### src/rtl/pack_serializer_if.sv
// pack_serializer_if: byte-in / beat-out valid-ready bus for pack_serializer
interface pack_serializer_if #(
  parameter int SIZE_INPUT_BIT  = 8,
  parameter int SIZE_OUTPUT_BIT = 1
);
  logic                       o_ready;
  logic [SIZE_INPUT_BIT-1:0]  i_data;
  logic                       i_valid_input;
  logic                       i_ready_output;
  logic [SIZE_OUTPUT_BIT-1:0] o_data;
  logic                       o_valid;
  modport slave (output o_ready, o_data, o_valid, input i_data, i_valid_input, i_ready_output);
  modport master (input o_ready, o_data, o_valid, output i_data, i_valid_input, i_ready_output);
endinterface

### src/rtl/pack_serializer.sv
// pack_serializer: frames buffered payload bytes behind a fixed preamble as a serial stream; PACK_LSB_FIRST_EN sends each input-width group LSB first
module pack_serializer #(
  parameter int                     SIZE_BIT_PACK   = 1976,
  parameter int                     SIZE_INPUT_BIT  = 8,
  parameter int                     SIZE_OUTPUT_BIT = 1,
  parameter int                     SIZE_PREAMBLE   = 32,
  parameter logic [SIZE_PREAMBLE-1:0] PREAMBLE      = 32'hCF80AA31
) (
  input logic              i_clk,
  input logic              i_reset,
  pack_serializer_if.slave io_bus
);
  localparam int LENGTH_INPUT = SIZE_BIT_PACK / SIZE_INPUT_BIT;
  localparam int ADDR_W = $clog2(LENGTH_INPUT);
  localparam int PTR_W = $clog2(LENGTH_INPUT + 1);
  localparam int CNT_W = $clog2(SIZE_BIT_PACK > SIZE_PREAMBLE ? SIZE_BIT_PACK : SIZE_PREAMBLE);
  localparam logic [0:0] ST_PREAMBLE = 1'b0;
  localparam logic [0:0] ST_PAYLOAD = 1'b1;
  localparam logic [CNT_W-1:0] STEP = CNT_W'(SIZE_OUTPUT_BIT);
  localparam logic [CNT_W-1:0] GROUP = CNT_W'(SIZE_INPUT_BIT);
  localparam logic [CNT_W-1:0] PRE_LAST = CNT_W'(SIZE_PREAMBLE - SIZE_OUTPUT_BIT);
  localparam logic [CNT_W-1:0] PAY_LAST = CNT_W'(SIZE_BIT_PACK - SIZE_OUTPUT_BIT);
  localparam logic [PTR_W-1:0] PTR_FULL = PTR_W'(LENGTH_INPUT);

  logic [SIZE_INPUT_BIT-1:0] r_mem [LENGTH_INPUT];
  logic                      r_run;
  logic [0:0]                r_state;
  logic [PTR_W-1:0]          r_wr_ptr;
  logic [CNT_W-1:0]          r_cnt;
  logic [PTR_W-1:0]          w_rd_byte;
  logic [SIZE_INPUT_BIT-1:0] w_word, w_word_line, w_word_shift;
  logic [SIZE_PREAMBLE-1:0]  w_pre_line, w_pre_shift;
  logic                      w_valid, w_ready, w_fire, w_write, w_last;

  assign w_rd_byte = PTR_W'(r_cnt / GROUP);
  assign w_word = r_mem[w_rd_byte[ADDR_W-1:0]];
`ifdef PACK_LSB_FIRST_EN
  assign w_word_line = {<<{w_word}};
  assign w_pre_line = {<<SIZE_INPUT_BIT{{<<{PREAMBLE}}}};
`else
  assign w_word_line = w_word;
  assign w_pre_line = PREAMBLE;
`endif
  assign w_pre_shift = w_pre_line << r_cnt;
  assign w_word_shift = w_word_line << (r_cnt % GROUP);
  // payload beats only go out once their byte has landed in the buffer
  assign w_valid = r_state == ST_PREAMBLE ? r_run : w_rd_byte < r_wr_ptr;
  assign w_ready = r_run && r_wr_ptr < PTR_FULL;
  assign w_fire = w_valid && io_bus.i_ready_output;
  assign w_write = io_bus.i_valid_input && w_ready;
  assign w_last = r_cnt == (r_state == ST_PREAMBLE ? PRE_LAST : PAY_LAST);
  assign io_bus.o_valid = w_valid;
  assign io_bus.o_ready = w_ready;
  assign io_bus.o_data = !w_valid ? '0 :
                         r_state == ST_PREAMBLE ? w_pre_shift[SIZE_PREAMBLE-1 -: SIZE_OUTPUT_BIT] :
                         w_word_shift[SIZE_INPUT_BIT-1 -: SIZE_OUTPUT_BIT];

  always_ff @(posedge i_clk)
    if (w_write) r_mem[r_wr_ptr[ADDR_W-1:0]] <= io_bus.i_data;

  always_ff @(posedge i_clk or negedge i_reset)
    if (!i_reset) begin
      r_run <= 1'b0;
      r_state <= ST_PREAMBLE;
      r_wr_ptr <= '0;
      r_cnt <= '0;
    end else begin
      r_run <= 1'b1;
      if (w_write) r_wr_ptr <= r_wr_ptr + PTR_W'(1);
      if (w_fire) begin
        r_cnt <= w_last ? '0 : r_cnt + STEP;
        if (w_last) r_state <= ~r_state;
        if (w_last && r_state == ST_PAYLOAD) r_wr_ptr <= '0;
      end
    end
endmodule

### src/flat_wrapper.sv
// flat-port wrapper written by rule: the top's interface ports become plain ports
module pack_serializer_flat 
#(
  parameter int                     SIZE_BIT_PACK   = 1976,
  parameter int                     SIZE_INPUT_BIT  = 8,
  parameter int                     SIZE_OUTPUT_BIT = 1,
  parameter int                     SIZE_PREAMBLE   = 32,
  parameter logic [SIZE_PREAMBLE-1:0] PREAMBLE      = 32'hCF80AA31
)
  (i_clk, i_reset, io_bus_o_ready, io_bus_o_data, io_bus_o_valid, io_bus_i_data, io_bus_i_valid_input, io_bus_i_ready_output);
  pack_serializer_if #(.SIZE_INPUT_BIT(SIZE_INPUT_BIT), .SIZE_OUTPUT_BIT(SIZE_OUTPUT_BIT)) io_bus_i ();
  input logic i_clk;
  input logic i_reset;
  output wire logic [$bits(io_bus_i.o_ready)-1:0] io_bus_o_ready;
  output wire logic [$bits(io_bus_i.o_data)-1:0] io_bus_o_data;
  output wire logic [$bits(io_bus_i.o_valid)-1:0] io_bus_o_valid;
  input wire logic [$bits(io_bus_i.i_data)-1:0] io_bus_i_data;
  input wire logic [$bits(io_bus_i.i_valid_input)-1:0] io_bus_i_valid_input;
  input wire logic [$bits(io_bus_i.i_ready_output)-1:0] io_bus_i_ready_output;
  assign io_bus_o_ready = io_bus_i.o_ready;
  assign io_bus_o_data = io_bus_i.o_data;
  assign io_bus_o_valid = io_bus_i.o_valid;
  assign io_bus_i.i_data = io_bus_i_data;
  assign io_bus_i.i_valid_input = io_bus_i_valid_input;
  assign io_bus_i.i_ready_output = io_bus_i_ready_output;
  pack_serializer #(.SIZE_BIT_PACK(SIZE_BIT_PACK), .SIZE_INPUT_BIT(SIZE_INPUT_BIT), .SIZE_OUTPUT_BIT(SIZE_OUTPUT_BIT), .SIZE_PREAMBLE(SIZE_PREAMBLE), .PREAMBLE(PREAMBLE)) u_core (.i_clk(i_clk), .i_reset(i_reset), .io_bus(io_bus_i));
endmodule
### config.mk
export PLATFORM = ihp-sg13g2
export DESIGN_NAME = pack_serializer_flat
export DESIGN_NICKNAME = d
export VERILOG_FILES = /design/src/rtl/pack_serializer_if.sv /design/src/rtl/pack_serializer.sv /design/src/flat_wrapper.sv
export SDC_FILE = /design/constraint.sdc
export NUM_CORES = 2
export LEC_CHECK = 0
export ABC_CLOCK_PERIOD_IN_PS = 2200
export BUFFER_PORTS_ARGS = -buffer_cell sg13g2_buf_1
export CORE_ASPECT_RATIO = 1.25
export CORE_UTILIZATION = 56
export CTS_BUF_LIST = sg13g2_buf_16
export DETAILED_ROUTE_END_ITERATION = 8
export GPL_ROUTABILITY_DRIVEN = 0
export PLACE_DENSITY = 0.81
export SYNTH_ARGS = -nofsm -noshare
export SYNTH_HDL_FRONTEND = slang
export SYNTH_SLANG_ARGS = --single-unit
### constraint.sdc
create_clock -name i_clk -period 2.2 [get_ports i_clk]
set_clock_uncertainty 0.15 [all_clocks]
set_input_delay 0.44 -clock i_clk [delete_from_list [all_inputs] [get_ports i_clk]]
set_output_delay 0.44 -clock i_clk [all_outputs]
set_load 0.005 [all_outputs]
# ---- Word-level counts from Yosys, hierarchy flattened
# Memory sizes are Yosys's and may differ from the RTL's.
# Index checks and enable logic that the tools add are counted.
dict set report op_classes {
  n_reduce_logical 5
  magnitude_cmp 2
  bitwise_logic 1
  n_addsub 2
  eq_ne 1
  mux 10
  shifts 2
}
# operator n
set op_table {}
lappend op_table {{$shl A32 B11 Y32 const A} 1}
lappend op_table {{$mux W8} 3}
lappend op_table {{$mux W11} 2}
lappend op_table {{$add A11 B1 Y11 const B} 1}
lappend op_table {{$eq A11 B11 Y1} 1}
lappend op_table {{$add A8 B1 Y8 const B} 1}
lappend op_table {{$lt A8 B8 Y1} 1}
lappend op_table {{$lt A8 B8 Y1 const B} 1}
lappend op_table {{$shl A8 B3 Y8} 1}
lappend op_table {{$mux W1} 5}
lappend op_table {{$logic_and A1 B1 Y1} 4}
lappend op_table {{$reduce_and A2 Y1} 1}
lappend op_table {{$not A1 Y1} 1}
dict set report totals {
  mem_bits_rw 1976
  output_inout_bits 3
  n_memories 1
  reg_bits 21
  wordCells 28
  inputBits 12
}
# name depth word_bits read_ports rd_ports_with_merged_regs wr line
set mem_list {}
lappend mem_list {u_core.r_mem 247 8 1 0 1 pack_serializer.sv:25} ;# logic [SIZE_INPUT_BIT-1:0] r_mem [LENGTH_INPUT];

# ---- Depth between registers and ports, before layout
dict set report logic_depth {
  word_depth 6
  depth_mapped 17
  mapped_depth_nobuf 9
}

# ---- Least setup slack after synthesis
# No wires, ideal clock.
dict set report synth_path {
  kind {reg2out}
  start {register u_core.r_cnt[5]}
  end {output port io_bus_o_data}
  n_path_buf 4
  path_stages_with_launch 13
  required_ns 1.610
  setup_slack_ns 0.053
  arrival_time_ns 1.557
  cell_sequence {dfrbpq_1 buf_8 buf_16 buf_8 buf_8 mux4_1 mux4_1 a221oi_1 nor3_1 a22oi_1 nand3_1 nor4_2 a221oi_1}
}
dict set report synth_between {
  elab_chain_cells 4
  elab_cells_between_ends 7
}
# item line
set synth_rtl {}
lappend synth_rtl {{start, declared} pack_serializer.sv:29} ;# logic [CNT_W-1:0] r_cnt;
lappend synth_rtl {{start signal, assigned} pack_serializer.sv:71} ;# r_cnt <= w_last ? '0 : r_cnt + STEP;
lappend synth_rtl {{$mem_v2 Z247 W8} n/a}
lappend synth_rtl {{$shl A8 B3 Y8} pack_serializer.sv:45} ;# assign w_word_shift = w_word_line << (r_cnt % GROUP);
lappend synth_rtl {{$mux W1} pack_serializer.sv:55} ;# r_state == ST_PREAMBLE ? w_pre_shift[SIZE_PREAMBLE-1 -: SIZE_OUTPUT_BIT] :
lappend synth_rtl {{$mux W1 (*)} pack_serializer.sv:54} ;# assign io_bus.o_data = !w_valid ? '0 :
lappend synth_rtl {{end, declared} flat_wrapper.sv:15} ;# output wire logic [$bits(io_bus_i.o_data)-1:0] io_bus_o_data;
# Every way passes the cells marked *; elsewhere a longest branch is shown, timed or not.

# ---- Final worst setup path
dict set report layout_path {
  start {register u_core.r_cnt[4]}
  end {output port io_bus_o_data}
}
# Same word-level chain as after synthesis.

==> impl_metrics.ini <==
[hold_path]
min_from = u_core.r_mem[31][4]
min_path_cells = 1
hp-class = flip-flop to flip-flop
min_to = u_core.r_mem[31][4]

[yosys]
yosysTopAreaCellShare_pct = 56.1
synth_comb_area_leader = multiplexers
synth_compound_area_share_pct = 2.04
yosysMostFrequentCell = mux2_1
syn_area_sq_mm = 0.174
synthMuxAreaShare_pct = 31.5
ys_seq_area_share_pct = 56.1
yosys.area_share.simple_pct = 4.35
ys_ff_latch = 1997
synth_xor_area_share_pct = 0.133
ys.flop_type = dfrbpq_1
ys_warn_count = 1
ys_types = 40
netlist_top_cells_area = dfrbpq_1, mux2_1, mux4_1, buf_4, buf_8
ys_top_cells_by_count = mux2_1, dfrbpq_1, mux4_1, buf_1, buf_4
synth_top_area_cell = dfrbpq_1
syn_inst = 6609
postSynthAreaPerCell_sq_um = 26.4

[grt]
grt_util_metal4_pct = 2.57
grt_use_metal3_pct = 21.8
overflow = 0
grt_pass1_wl_mm = 603
grt_usage_pct = 15.2
top_usage_layer = Metal2
grt_max_degree = 17
antenna_found_initial = 1
grt_pass1_vias = 68800
globalRoutemetal2Util_pct = 37.7

[timing]
setup_tns_ps = -4470
fin_crit_ps = 3620
finalCritPeriodShare_pct = 164
relSlewSlack_pct = 75.6
setup_viol = 22
worst_pin_slew_ps = 611
drv_slew = 0
fin_ws_ps = -1420
hold_violations = 0
drv_fanout = 1
rsz0062_at_grt = true
hold_slack_ps = 164
fmax_ghz = 0.277

[detailed_routing]
vias = 67800
routed-wl-metal3_mm = 170
metal2_length_mm = 216
antenna_left = 0
vias_per_cell = 6.56
drt_iter0_markers = 5659
wire_per_inst_um = 41.2
wirelength_mm = 426
dr.pass1.iters = 5
wl_metal4_mm = 38.2
route.detailed.drc = 0

[setup_path]
r2r_setup_slack_ps = -170
endpoint_kind = primary output
path_max_fanout = 7
arrival_ps = 3030
cp.required_ps = 1610
crit_path_start = u_core.r_cnt[4]
crit_type = flip-flop to primary output
reg2reg_to = u_core.r_cnt[7]
startpoint_type = flip-flop
ff2ff_path_depth = 19
rr_startpoint = u_core.r_cnt[5]

[clock_network]
ctsHtreeMaxLevel = 6
hold_buffers = 0
cts-root-buf = buf_16
cts_num_sinks = 1997
cts.clk_slew.worst_paths_ps = 30
clk_path_buf_depth = 4
cts_tree = built
cts_made_buffers = 331
insertion_delay_ps = 460

[die]
core_sq_mm = 0.309
die_h_um = 659
ioPinCount = 15
n_tap_cell = 0
die-area_sq_mm = 0.352
die_w_um = 534
initial_core_util_pct = 56.4
rows = 164

[outcome]
status = finished, violations left
violations = fanout limit, setup timing

[layout]
layout-drive-gt1-share_pct = 12.5
nets = 10400
area_growth_pct = 24.9
antenna_cells = 0
fin_util_pct = 70.5
num-fill-cells = 11800

[placement]
io_buffers = 14
post-place-ws_ps = -1080
dp.final_hpwl_mm = 319

[power]
vdd_ir_drop_max_v = 0.0146
power_density_mw_per_mm2 = 531
leakage_nw = 7590

[run]
maxCapViolations = 0
==> final cells by class <==
type,count,area (sq um),area share [%]
inverters,30,167,0.0766
clock inverters,1,10.9,0.00500
tie cells,1977,14300,6.59
repair buffers,2227,23500,10.8
flip-flops and latches,1997,97800,44.9
multi-input cells,3777,66700,30.6
clock buffers,337,15300,7.02
==> timing repair <==
| action | CTS | global route |
|---|---|---|
| setup buffers | 30 | 32 |
| setup endpoints to repair | 652 | 1438 |
| resized for setup | 57 | 90 |
| pin swaps | 33 | 35 |
==> critical path: stages (launching register included) <==
cell and delay (ps):
dfrbpq_1 230, buf_2 180, inv_1 120, buf_2 210, mux2_2 250, nand3_1 60, nand3_1 110, o21ai_1 360
buf_4 200, and3_2 170, a221oi_1 110, nor4_2 130, a221oi_1 220, buf_2 140, buf_2 80
==> flip-flops by register name, indices dropped and copies added (netlist names) <==
name and flops:
u_core.r_state 1, u_core.r_wr_ptr 8, u_core.r_cnt 11, u_core.r_run 1
u_core.r_mem 1976
==> cell usage in the layout (no fill, tap or decap), drive strengths merged <==
cell type,count
a21o,3
a21oi,79
a221oi,61
a22oi,71
and2,46
and3,5
and4,4
buf,2564
dfrbpq,1997
inv,31
mux2,2088
mux4,450
nand2,235
nand2b,125
nand3,68
nand3b,3
nand4,40
nor2,250
nor2b,29
nor3,35
nor4,25
o21ai,126
or2,12
or3,2
or4,4
tiehi,1977
xnor2,13
xor2,3
==> metal layers <==
layer	up-vias	share of wire, %
Metal1	31500	-
Metal2	32800	51
Metal3	3394	40
Metal4	129	9.0
Metal5	-	0.48
==> logic make-up after synthesis <==
group,count (synthesis)
AO/OA/AOI/OAI,340
other,1
XOR/XNOR,16
AND/OR/NAND/NOR,883
buffers and inverters,834
flip-flops,1997
multiplexers,2538
==> worst max-delay path by stage <==
| stage | to | cells after the start |
|---|---|---|
| floorplan | io_bus_o_data | 12 |
| global placement | io_bus_o_data | 15 |
| detailed placement | io_bus_o_data | 16 |
| CTS | io_bus_o_data | 15 |
| global route | io_bus_o_data | 16 |
| finish | io_bus_o_data | 14 |
==> metrics by stage <==
| step | area, sq um | total power [mW] | cells |
|---|---|---|---|
| after global placement | 201000 | 80.7 | 9946 |
| after detailed placement | 201000 | 81.1 | 9947 |
| after global routing | 218000 | 118 | 10300 |
| after floorplan | 189000 | 71.7 | 8585 |
| final | 218000 | 116 | 10300 |
| after CTS | 217000 | 115 | 10300 |
==> power breakdown <==
group	switching [mW]	total, mW	internal [mW]
Sequential	1.20	54.8	53.6
Combinational	12.4	27.3	14.9
Clock	11.4	33.7	22.3
Total	25.0	116	90.7
(Power assumes the default switching activity.)
